--- src/rtl/mux_nto1_stream_pkg.sv ---
// Shared definitions for the N:1 stream mux and related arbiter blocks.
package mux_nto1_stream_pkg;

    typedef enum logic {
        MODE_SEL = 1'b0,
        MODE_RR  = 1'b1
    } mode_e;

    // Index `step` positions after `idx`, wrapping at n (step <= n, idx < n).
    function automatic int wrap_add(int idx, int step, int n);
        int r;
        r = idx + step;
        if (r >= n) r = r - n;
        return r;
    endfunction

endpackage

--- src/rtl/mux_nto1_stream_if.sv ---
// Producer-side and consumer-side stream signals of the N:1 mux.
interface mux_nto1_stream_if #(
    parameter int WIDTH    = 4,
    parameter int CHANNELS = 4,
    parameter int SEL_W    = 2
);
    logic                      mode;
    logic [SEL_W-1:0]          sel;
    logic [CHANNELS*WIDTH-1:0] in_data;
    logic [CHANNELS-1:0]       in_valid;
    logic [CHANNELS-1:0]       in_ready;
    logic [WIDTH-1:0]          out_data;
    logic [SEL_W-1:0]          out_chan;
    logic                      out_valid;
    logic                      out_ready;

    modport master (
        output mode, sel, in_data, in_valid, out_ready,
        input  in_ready, out_data, out_chan, out_valid
    );

    modport slave (
        input  mode, sel, in_data, in_valid, out_ready,
        output in_ready, out_data, out_chan, out_valid
    );
endinterface

--- src/rtl/mux_nto1_stream_rr_arbiter.sv ---
// Combinational round-robin pick: first requester after `last`, wrapping.
module rr_arbiter
    import mux_nto1_stream_pkg::*;
#(
    parameter int CHANNELS = 4,
    parameter int SEL_W    = 2
) (
    input  logic [CHANNELS-1:0] req,
    input  logic [SEL_W-1:0]    last,
    output logic [SEL_W-1:0]    grant,
    output logic                grant_valid
);

    logic [CHANNELS-1:0] shifted;
    int                  idx;

    always_comb begin
        grant       = '0;
        grant_valid = 1'b0;
        shifted     = '0;
        idx         = 0;
        // Walk the scan order backwards so the nearest requester after `last` wins.
        for (int k = CHANNELS; k >= 1; k--) begin
            idx     = wrap_add(int'(last), k, CHANNELS);
            shifted = req >> idx;
            if (shifted[0]) begin
                grant       = SEL_W'(idx);
                grant_valid = 1'b1;
            end
        end
    end

endmodule

--- src/rtl/mux_nto1_stream.sv ---
// N:1 stream mux, direct-select or round-robin, with a one-beat registered output.
module mux_nto1_stream
    import mux_nto1_stream_pkg::*;
#(
    parameter int WIDTH    = 4,
    parameter int CHANNELS = 4,
    parameter int SEL_W    = 2
) (
    input  logic                  clk,
    input  logic                  rst,
    mux_nto1_stream_if.slave      bus
);

    logic [SEL_W-1:0] rr_last;
    logic [SEL_W-1:0] rr_grant;
    logic             rr_gv;
    logic [SEL_W-1:0] grant;
    logic             grant_valid;
    logic             load_en;
    logic             xfer;
    logic [WIDTH-1:0] sel_data;

    logic [WIDTH-1:0] data_q;
    logic [SEL_W-1:0] chan_q;
    logic             vld_q;

    rr_arbiter #(
        .CHANNELS (CHANNELS),
        .SEL_W    (SEL_W)
    ) u_arb (
        .req         (bus.in_valid),
        .last        (rr_last),
        .grant       (rr_grant),
        .grant_valid (rr_gv)
    );

    always_comb begin
        load_en = !vld_q || bus.out_ready;
        if (bus.mode == MODE_RR) begin
            grant       = rr_grant;
            grant_valid = rr_gv;
        end else begin
            grant       = bus.sel;
            grant_valid = int'(bus.sel) < CHANNELS;
        end
    end

    // Ready is held low during reset so no producer handshake completes then.
    assign bus.in_ready = (!rst && load_en && grant_valid) ? (CHANNELS'(1) << grant) : '0;
    assign xfer         = |(bus.in_ready & bus.in_valid);

    always_comb begin
        sel_data = '0;
        for (int c = 0; c < CHANNELS; c++) begin
            if (grant == SEL_W'(c)) sel_data = bus.in_data[c*WIDTH +: WIDTH];
        end
    end

    always_ff @(posedge clk) begin
        if (rst) begin
            data_q  <= '0;
            chan_q  <= '0;
            vld_q   <= 1'b0;
            rr_last <= SEL_W'(CHANNELS - 1);
        end else if (xfer) begin
            data_q <= sel_data;
            chan_q <= grant;
            vld_q  <= 1'b1;
            if (bus.mode == MODE_RR) rr_last <= grant;
        end else if (bus.out_ready) begin
            vld_q <= 1'b0;
        end
    end

    assign bus.out_data  = data_q;
    assign bus.out_chan  = chan_q;
    assign bus.out_valid = vld_q;

endmodule

--- src/flat_wrapper.sv ---
// flat-port wrapper written by rule: the top's interface ports become plain ports
module mux_nto1_stream_flat import mux_nto1_stream_pkg::*;
#(
    parameter int WIDTH    = 4,
    parameter int CHANNELS = 4,
    parameter int SEL_W    = 2
)
  (clk, rst, bus_mode, bus_sel, bus_in_data, bus_in_valid, bus_out_ready, bus_in_ready, bus_out_data, bus_out_chan, bus_out_valid);
  mux_nto1_stream_if #(.WIDTH(WIDTH), .CHANNELS(CHANNELS), .SEL_W(SEL_W)) bus_i ();
  input  logic clk;
  input  logic rst;
  input wire logic [$bits(bus_i.mode)-1:0] bus_mode;
  input wire logic [$bits(bus_i.sel)-1:0] bus_sel;
  input wire logic [$bits(bus_i.in_data)-1:0] bus_in_data;
  input wire logic [$bits(bus_i.in_valid)-1:0] bus_in_valid;
  input wire logic [$bits(bus_i.out_ready)-1:0] bus_out_ready;
  output wire logic [$bits(bus_i.in_ready)-1:0] bus_in_ready;
  output wire logic [$bits(bus_i.out_data)-1:0] bus_out_data;
  output wire logic [$bits(bus_i.out_chan)-1:0] bus_out_chan;
  output wire logic [$bits(bus_i.out_valid)-1:0] bus_out_valid;
  assign bus_i.mode = bus_mode;
  assign bus_i.sel = bus_sel;
  assign bus_i.in_data = bus_in_data;
  assign bus_i.in_valid = bus_in_valid;
  assign bus_i.out_ready = bus_out_ready;
  assign bus_in_ready = bus_i.in_ready;
  assign bus_out_data = bus_i.out_data;
  assign bus_out_chan = bus_i.out_chan;
  assign bus_out_valid = bus_i.out_valid;
  mux_nto1_stream #(.WIDTH(WIDTH), .CHANNELS(CHANNELS), .SEL_W(SEL_W)) u_core (.clk(clk), .rst(rst), .bus(bus_i));
endmodule
--- config.mk ---
export PLATFORM = asap7
export DESIGN_NAME = mux_nto1_stream_flat
export DESIGN_NICKNAME = d
export VERILOG_FILES = /design/src/rtl/mux_nto1_stream_pkg.sv /design/src/rtl/mux_nto1_stream_if.sv /design/src/rtl/mux_nto1_stream_rr_arbiter.sv /design/src/rtl/mux_nto1_stream.sv /design/src/flat_wrapper.sv
export SDC_FILE = /design/constraint.sdc
export NUM_CORES = 1
export LEC_CHECK = 0
export BUFFER_PORTS_ARGS = -buffer_cell BUFx2_ASAP7_75t_R
export CORE_MARGIN = 0.75
export CORE_UTILIZATION = 49
export CORNER = WC
export DETAILED_ROUTE_END_ITERATION = 10
export PLACE_DENSITY = 0.81
export SETUP_SLACK_MARGIN = 30.0
export SYNTH_ARGS = -nofsm -noshare
export SYNTH_HDL_FRONTEND = slang
export SYNTH_HIERARCHICAL = 1
export SYNTH_MINIMUM_KEEP_SIZE = 0
export SYNTH_SLANG_ARGS = --single-unit
--- constraint.sdc ---
# times in ps, capacitances in fF
create_clock -name clk -period 590 [get_ports clk]
set_clock_uncertainty 15 [all_clocks]
set_input_delay 88.5 -clock clk [delete_from_list [all_inputs] [get_ports clk]]
set_output_delay 88.5 -clock clk [all_outputs]
set_load 5 [all_outputs]
======== Word-level counts from Yosys, hierarchy flattened ========
Cells that the tools add are included.
word-level totals
  register bits after elaboration ......... 9
  input port bits ......................... 26
  output and inout port bits .............. 11
operators by class
  $add $sub $neg .......................... 8
  order comparisons ....................... 4
  equality and inequality tests ........... 3
  shift operators ......................... 5
  multiplexer cells ....................... 21
  bitwise operators ....................... 1
  reduce and logical (&&, ||, !) cells .... 9
operator list
  kind                                                                     number
  32-bit two-way mux                                                       4
  4-bit by 32-bit >> shifter with 1-bit output                             4
  32-bit by 4-bit >= comparator with 1-bit output (second input constant)  1
  32-bit by 4-bit subtractor with 32-bit output (second input constant)    1
  4-bit two-way mux                                                        5
  3-bit by 3-bit subtractor with 4-bit output (second input constant)      3
  2-bit two-way mux                                                        5
  3-bit >= comparator (second input constant)                              3
  1-bit two-way mux                                                        7
  2-bit by 2-bit adder with 3-bit output (second input constant)           2
  2-bit by 3-bit adder with 4-bit output (second input constant)           1
  4-bit bitwise AND                                                        1
  2-bit == test (second input constant)                                    2
  4-bit OR reduction                                                       1
  1-bit by 2-bit << shifter with 4-bit output (first input constant)       1
  2-bit by 1-bit adder with 3-bit output (second input constant)           1
  2-bit by 1-bit == test with 1-bit output (second input constant)         1
  1-bit logical AND                                                        2
  1-bit logical NOT                                                        2
  2-bit logical NOT                                                        1
  2-bit AND reduction                                                      1
  2-bit nonzero test                                                       1
  1-bit logical OR                                                         1

======== Logic depth before layout (Yosys ltp) ========
Gate-level depths: netlist of the first run.
  depth after elaboration ................. 14
  gate-level depth with buffers ........... 13
  gate-level depth less buffers ........... 11

======== By module ========
Netlist of the first run, hierarchy kept.
modules (own cells, without submodules)
  module           instances  cells an instance  area an instance (um2)  seq. area each (um2)
  mux_nto1_stream  1          92                 10.016                  2.624
  rr_arbiter       1          15                 1.385                   0.000

======== Worst setup path before layout of the first run ========
OpenSTA, ideal clock, no wires.
  path kind ............................... reg2reg
  from .................................... register u_core.rr_last[1]
  to ...................................... register u_core.chan_q[0], in the netlist u_core/bus.out_chan[0]
  setup time .............................. 7.9 ps
  arrival time ............................ 509.3 ps
  data required time ...................... 567.1 ps
  path slack .............................. 57.8 ps
  stages on the path, launching flop included .. 14
  path buffers ............................ 3
  path through ............................ DFFHQNx1 > INVx1 > INVx1 > AO221x1 > OA211x2 > BUFx6f > AND2x2 > AO21x2 > AND2x4 > AOI22x1 > BUFx6f > INVx3 > OA211x2 > BUFx6f
between the ends
  longest elaborated chain between the ends .. 13
  elaborated cells between the ends (all ways) .. 35
  classes of those cells .................. add/sub (8); order compare (4); shift (5); mux (15); bitwise (1); reduce/logical (2)
RTL lines
  element                                                                                                           RTL line                          RTL
  start, declared                                                                                                   mux_nto1_stream.sv:14             logic [SEL_W-1:0] rr_last;
  start signal, assigned                                                                                            mux_nto1_stream.sv:64             rr_last <= SEL_W'(CHANNELS - 1);
  start signal, assigned                                                                                            mux_nto1_stream.sv:69             if (bus.mode == MODE_RR) rr_last <= grant;
  2-bit by 3-bit adder with 4-bit output                                                                            mux_nto1_stream_pkg.sv:12         r = idx + step;
  32-bit by 4-bit subtractor with 32-bit output or 32-bit by 4-bit >= comparator with 1-bit output (tied branches)  mux_nto1_stream_pkg.sv:13         if (r >= n) r = r - n;
  32-bit two-way mux                                                                                                mux_nto1_stream_pkg.sv:13
  4-bit by 32-bit >> shifter with 1-bit output                                                                      mux_nto1_stream_rr_arbiter.sv:25  shifted = req >> idx;
  2-bit two-way mux (3 in series)                                                                                   mux_nto1_stream_rr_arbiter.sv:26  if (shifted[0]) begin
  2-bit two-way mux (*)                                                                                             mux_nto1_stream_rr_arbiter.sv:26
  net u_core.rr_grant[1]                                                                                            mux_nto1_stream.sv:15             logic [SEL_W-1:0] rr_grant;
  2-bit two-way mux (*)                                                                                             mux_nto1_stream.sv:39             if (bus.mode == MODE_RR) begin
  1-bit by 2-bit << shifter with 4-bit output (*)                                                                   mux_nto1_stream.sv:49             assign bus.in_ready = (!rst && load_en && grant_valid) ? (CHANNELS'(1) << grant) : '0;
  4-bit two-way mux (*)                                                                                             mux_nto1_stream.sv:49
  4-bit bitwise AND (*)                                                                                             mux_nto1_stream.sv:50             assign xfer = |(bus.in_ready & bus.in_valid);
  4-bit OR reduction (*)                                                                                            mux_nto1_stream.sv:50
  end signal, assigned                                                                                              mux_nto1_stream.sv:67             chan_q <= grant;
  end, declared                                                                                                     mux_nto1_stream.sv:24             logic [SEL_W-1:0] chan_q;
The timed path passes the listed nets; every way through them passes the cells marked *.
A chain may end at the register's enable or synchronous reset.

======== Worst setup path after layout of the first run ========
  from .................................... register u_core.rr_last[0]
  to ...................................... output port bus_in_ready[3]
between the ends
  longest elaborated chain between the ends .. 11
  elaborated cells between the ends (all ways) .. 33
  classes of those cells .................. add/sub (8); order compare (4); shift (5); mux (15); reduce/logical (1)
RTL lines
  element                                                                                                           RTL line                          RTL
  2-bit by 3-bit adder with 4-bit output                                                                            mux_nto1_stream_pkg.sv:12
  32-bit by 4-bit subtractor with 32-bit output or 32-bit by 4-bit >= comparator with 1-bit output (tied branches)  mux_nto1_stream_pkg.sv:13
  32-bit two-way mux                                                                                                mux_nto1_stream_pkg.sv:13
  4-bit by 32-bit >> shifter with 1-bit output                                                                      mux_nto1_stream_rr_arbiter.sv:25
  2-bit two-way mux (3 in series)                                                                                   mux_nto1_stream_rr_arbiter.sv:26
  2-bit two-way mux (*)                                                                                             mux_nto1_stream_rr_arbiter.sv:26
  net u_core.rr_grant[0]                                                                                            mux_nto1_stream.sv:15
  2-bit two-way mux (*)                                                                                             mux_nto1_stream.sv:39
  1-bit by 2-bit << shifter with 4-bit output (*)                                                                   mux_nto1_stream.sv:49
  4-bit two-way mux (*)                                                                                             mux_nto1_stream.sv:49
  end, declared                                                                                                     flat_wrapper.sv:17                output wire logic [$bits(bus_i.in_ready)-1:0] bus_in_ready;
Marked as above.

==> impl_metrics.yaml, run 1 <==
run_status:
  status: "completed"
die:
  core_um2: 22.1
  num_io_pins: 37
  initial_core_util_pct: 51.7
  die_w_um: 6.32
  die_area_um2: 40.0
  rows: 17
  die_y_um: 6.32
finish:
  multi_input_area_um2: 6.71
  layout-drive-gt1-share_pct: 55.8
  instances_no_fill: 190
  register_area_um2: 2.62
  antenna_cells: 0
  area_growth_syn_to_layout_pct: 40.3
  fill_cells: 134
  layout.nets: 183
sta:
  tightest_slew_ps: 71.8
  slew_headroom_pct: 77.6
  post-route-period-util_pct: 94.6
  max_freq_mhz: 1790
  setup_viol_count_final: 0
  min_period_ps: 558
  holdWs_ps: 54.4
  finalMaxSlewViolations: 0
  setup_tns_ps: 0
  setup_ws_ps: 31.9
  rsz0062_at_grt: "true"
  hold_violations: 0
synthesis:
  ys_warn_count: 34
  netlist.area_leader.share_pct: 23.0
  yosys-top-cells-count: "25 x INVx1, 13 x NAND2x1, 13 x OA211x2"
  syn_area_per_cell_um2: 0.107
  ys.flop_type: "DFFHQNx1"
  synth_nets: 133
  yosysTopAreaCell: "DFFHQNx1"
  synthTopCellsByArea: "DFFHQNx1 23%, OA211x2 13%, NAND2x1 10%"
  synth-seq-cells: 9
  netlist_instances: 107
  netlist_area_um2: 11.4
  ys_seq_area_share_pct: 23.0
  ys_types: 22
  ys_async_sr_fraction_pct: 0
  yosysMostFrequentCell: "INVx1"
detailed_routing:
  wire_per_inst_um: 1.23
  totalWireLength_um: 233
  vias_per_cell: 5.61
  via_count: 1066
  ant_nets: 0
  dr.pass1.iters: 4
  drc: 0
  drt_iter0_markers: 26
worst_setup_path:
  crit_required_ps: 487
  critical_path.max_stage_delay_ps: 82
  worstSetupEndpointType: "output pin"
  critical_path.n_buffers_inverters: 4
  ff2ff_path_depth: 12
  critPathKind: "flip-flop to output pin"
  start_kind: "flip-flop"
  crit_chain: "INVx2 > INVx2 > AO22x1 > AO32x1 > AO21x2 > NAND2x2 > OAI21x1 > BUFx6f > AND3x1 > BUFx3"
  cp_max_fo: 5
  path_depth: 10
  slowest_stage: "DFFHQNx1"
  critPathTopFamily: "compound AO/OA/AOI/OAI gates"
  cpMostUsedCell: "INVx2"
  worst_ep_arrival_time_ps: 455
cts:
  cts_num_sinks: 9
  cts_root_buf: "BUFx2"
  cts_tree: "done"
  cts.clk_slew.worst_paths_ps: 25
  clkLatencyLatePin_ps: 56
  cts_buffers: 3
  cts_buffer_depth: 2
  ctsHoldBuffers: 0
  htreeDepth: 1
global_routing:
  grt_max_degree: 12
  grt_use_total_pct: 7.63
  gr-total-overflow: 0
  grt_pass1_wl_um: 404
  grt_pass1_vias: 1111
placement:
  pre_cts_ws_ps: 16.0
  dp_cells: 173
  port_buffers: 36
  post-dp-hpwl_um: 182
  place_congestion: 0.485
power:
  p_per_area_nw_per_um2: 3200
  leakagePower_nw: 196
  peakVddDrop_uv: 1300
  fin_total_pwr_w: 0.0000511
flow_run:
  max-cap-violations: 0
min_path:
  hold_class: "primary input to flip-flop"
  holdPathStages: 2
[area by class of cell]
| class | instances | share of cell area, % |
|---|---|---|
| Timing Repair Buffer | 51 | 25.0 |
| Tap cell | 34 | 6.20 |
| Sequential cell | 9 | 16.4 |
| Multi-Input combinational cell | 63 | 41.9 |
| Inverter | 29 | 8.66 |
| Clock buffer | 4 | 1.82 |
[sequential cells by signal, indices dropped and copies added (netlist names)]
name,flops
u_core/bus.out_valid,1
u_core/rr_last,2
u_core/bus.out_data,4
u_core/bus.out_chan,2
[per-layer routing]
layer	vias up	share of wire, %	track usage, %	wire (µm)
M5	0	6.9	5.38	16
M3	67	46	15.1	107
M1	449	-	-	-
M4	18	6.9	1.35	16
M7	-	0	0	0
M6	0	0	0	0
M2	532	40	15.5	94
[cell families (layout without fill, tap and decap cells)]
kind of cell	after synthesis	after routing	synth area share [%]
compound gates	32	32	33.5
flops	9	9	23.0
simple gates	31	31	25.3
buf+inv	35	84	18.2
[per-stage QoR]
| step | cell area, µm² | util [%] |
|---|---|---|
| floorplan | 11.4 | - |
| global placement | 14.4 | 65.4 |
| detailed placement | 14.4 | 65.4 |
| CTS | 15.6 | 70.6 |
| global route | 16.0 | 72.5 |
| finish | 16.0 | 72.5 |
[what timing repair did]
item                                    CTS  global route
gates resized for setup                  12             3
pin swaps                                 2             1
setup buffers                             8             5
endpoints found under the hold margin     0             0
endpoints found under the setup margin    6             8
[worst paths after layout]
check                               from                      to  slack (ps)
setup / recovery       u_core/rr_last[0]         bus_in_ready[3]          32
hold / removal                       rst  u_core/bus.out_data[1]          54
setup reg to reg       u_core/rr_last[0]  u_core/bus.out_data[0]          34
hold reg to reg   u_core/bus.out_data[1]  u_core/bus.out_data[1]          88
[power breakdown]
group / internal (W) / total [W] / switching, W
combinational: 0.0000122 / 0.0000246 / 0.0000122
sequential: 0.0000163 / 0.0000167 / 0.000000436
clock: 0.00000531 / 0.00000981 / 0.00000449
[layout by cell type, fill, tap and decap left out, types with 2 or more instances in the layout]
| master | netlist | routed |
|---|---|---|
| INVx1 | 25 | 22 |
| INVx2 | 3 | 6 |
| AO22x1 | 2 | 2 |
| OR3x1 | 6 | 6 |
| AND3x1 | 2 | 2 |
| AND2x4 | 2 | 2 |
| BUFx3 | 0 | 6 |
| NAND2x1 | 13 | 13 |
| AO21x2 | 2 | 2 |
| DFFHQNx1 | 9 | 9 |
| AO221x1 | 4 | 4 |
| BUFx2 | 2 | 46 |
| BUFx6f | 4 | 2 |
| AOI21x1 | 6 | 6 |
| AND2x2 | 3 | 3 |
| AO21x1 | 2 | 2 |
| OA211x2 | 13 | 13 |
| OR2x2 | 4 | 4 |
No activity file was read; power rests on OpenSTA's default activity.
==> inputs of run 2 (changes only) <==
CORE_UTILIZATION = 51   (was 49)
PLACE_DENSITY = 0.8   (was 0.81)
SYNTH_HIERARCHICAL = default   (was 1)
SYNTH_MINIMUM_KEEP_SIZE = default   (was 0)
clock period = 520 ps   (was 590 ps; I/O delays follow)
==> impl_metrics.yaml, run 2 <==
finish:
  layout_commonest_cell: "BUFx2"
  layout_common_cells: "51 x BUFx2, 14 x AND2x2, 13 x INVx1"
  antenna_cells: 0
  instances_no_fill: 220
  area_growth_syn_to_layout_pct: 36.5
  layout-drive-gt1-share_pct: 57.1
  layout.nets: 209
  largest_reg_flops: 4
synthesis:
  ys_async_sr_fraction_pct: 0
  syn_area_per_cell_um2: 0.110
  synth-seq-cells: 9
  ys_seq_area_share_pct: 18.2
  yosysTopAreaCell: "DFFHQNx1"
  netlist_instances: 131
  ys.flop_type: "DFFHQNx1"
  synth_nets: 157
  ys_warn_count: 1
  yosysMostFrequentCell: "AND2x2"
  netlist_area_um2: 14.4
  ys_types: 28
  yosys-top-cells-count: "15 x AND2x2, 14 x INVx1, 12 x AND3x1"
  synthTopCellsByArea: "DFFHQNx1 18%, AND2x2 9.1%, AND3x1 7.3%"
  netlist.area_leader.share_pct: 18.2
flow_run:
  max-cap-violations: 0
detailed_routing:
  via_count: 1398
  totalWireLength_um: 334
  drc: 0
  vias_per_cell: 6.35
  drt_iter0_markers: 21
  wire_per_inst_um: 1.52
  wl_m3_um: 164
  m2_length_um: 124
  dr.pass1.iters: 2
  dr_wl_m4_um: 32
  ant_nets: 0
worst_setup_path:
  ff2ff_path_depth: 10
  start_kind: "flip-flop"
  cp_max_fo: 7
  r2r_setup_slack_ps: -13
  critPathKind: "flip-flop to output pin"
  worstSetupEndpointType: "output pin"
  worst_ep_arrival_time_ps: 450
  crit_required_ps: 427
  timing.rr.start: "u_core.rr_last[0]"
  timing.rr.end: "u_core.bus.out_data[2]"
global_routing:
  grt_use_total_pct: 9.61
  grt_pass1_vias: 1442
  grt_max_degree: 11
  gr-total-overflow: 0
  grt_pass1_wl_um: 560
cts:
  htreeDepth: 1
  cts_num_sinks: 9
  cts_buffers: 3
  cts_root_buf: "BUFx2"
  cts_tree: "done"
  cts_buffer_depth: 2
  cts.clk_slew.worst_paths_ps: 30
  clkLatencyLatePin_ps: 58
sta:
  setup_viol_count_final: 11
  rsz0062_at_grt: "true"
  slew_headroom_pct: 71.4
  min_period_ps: 543
  max_freq_mhz: 1840
  setup_tns_ps: -116
  finalMaxSlewViolations: 0
  holdWs_ps: 43.3
  setup_ws_ps: -22.9
  hold_violations: 0
  post-route-period-util_pct: 104
  tightest_slew_ps: 91.6
run_status:
  status: "complete, but fails checks"
  violations: "negative setup slack"
die:
  die_area_um2: 46.5
  die_w_um: 6.82
  num_io_pins: 37
  core_um2: 27.1
  die_y_um: 6.82
  initial_core_util_pct: 53.2
  rows: 19
power:
  p_seq_share_pct: 27.3
  switching_power_w: 0.0000289
  p_int_w: 0.0000484
  fin_total_pwr_w: 0.0000775
  combPwrFrac_pct: 57.6
  peakVddDrop_uv: 2100
  leakagePower_nw: 259
  p_per_area_nw_per_um2: 3930
  switching_share_pct: 37.2
  pwr-share-clk_pct: 15.1
min_path:
  hold_class: "primary input to flip-flop"
  holdPathStages: 2
  min_from: "rst"
  hold_end: "u_core.rr_last[0]"
placement:
  place_congestion: 0.503
  port_buffers: 36
  pre_cts_ws_ps: -4.51
  dp_cells: 208
  post-dp-hpwl_um: 265
==> run 2: changes by cell type after synthesis, sizes merged, moves of 6 or more <==
cell   previous run  this run
NOR2              0         6
AND3              2        12
INV              29        16
OA21              0        10
AND2              5        15
NAND2            14         5
==> run 2: through the flow <==
| stage | area, µm² | util, % |
|---|---|---|
| 2_1_floorplan | 14.6 | - |
| 3_3_place_gp | 18.2 | 66.9 |
| 3_5_place_dp | 18.2 | 66.9 |
| 4_1_cts | 19.6 | 72.1 |
| 5_1_grt | 19.7 | 72.7 |
| 6_report | 19.7 | 72.7 |
==> run 2: what timing repair did <==
item                       in CTS  in global routing
setup endpoints to repair      13                 13
hold buffers                    0                  0
gates resized for setup        21                  2
setup buffers                   8                  0
pin swaps                       6                  1
cloned                          0                  0
==> run 2: layout make-up <==
cell class	count	area, µm²
Fill cell	156	7.42
Inverter	16	0.831
Sequential cell	9	2.62
Timing Repair Buffer	58	4.80
Clock buffer	4	0.292
Tap cell	38	1.11
Multi-Input combinational cell	95	10.1
==> run 2: worst max-delay path by stage <==
stage	start	to	slack, ps	depth (start not counted)
finish	u_core.rr_last[0]	bus_in_ready[1]	-23	8
global route	u_core.rr_last[0]	bus_in_ready[3]	-39	8
CTS	u_core.rr_last[0]	bus_in_ready[1]	-22	8
detailed placement	u_core.rr_last[1]	u_core.bus.out_data[3]	-5	8
global placement	u_core.rr_last[1]	bus_in_ready[1]	4	7
floorplan	bus_in_valid[2]	u_core.bus.out_data[0]	22	10
==> run 2: cells by family after synthesis <==
group                  after synthesis  share of synthesized area, %
DFF                                  9                          18.2
and+or+nand+nor                     57                          36.1
buffers and inverters               27                          13.7
AOI/OAI and AO/OA                   38                          32.0
==> run 2: power groups by stage <==
stage / Clock (W) / Sequential [W] / Combinational, W
after floorplan: 0 / 0.0000214 / 0.0000325
after global placement: 0 / 0.0000219 / 0.0000387
after detailed placement: 0 / 0.0000220 / 0.0000394
after CTS: 0.0000117 / 0.0000212 / 0.0000439
after global routing: 0.0000125 / 0.0000214 / 0.0000465
final: 0.0000117 / 0.0000212 / 0.0000446
==> run 2: per-layer routing <==
layer,share of wire [%],vias to the layer above,track usage [%]
M1,-,568,-
M2,37,717,19.5
M3,49,92,20.9
M4,9.6,21,2.59
M5,3.9,0,3.38
M6,0,0,0
M7,0,-,0
==> run 2: worst max-delay path, stage by stage, from the launching register on <==
cell	delay, ps
DFFHQNx1	83
BUFx6f	36
OR3x1	33
OAI21x1	19
OR5x1	68
AO221x1	54
OA21x2	33
AND2x2	35
BUFx6f	30
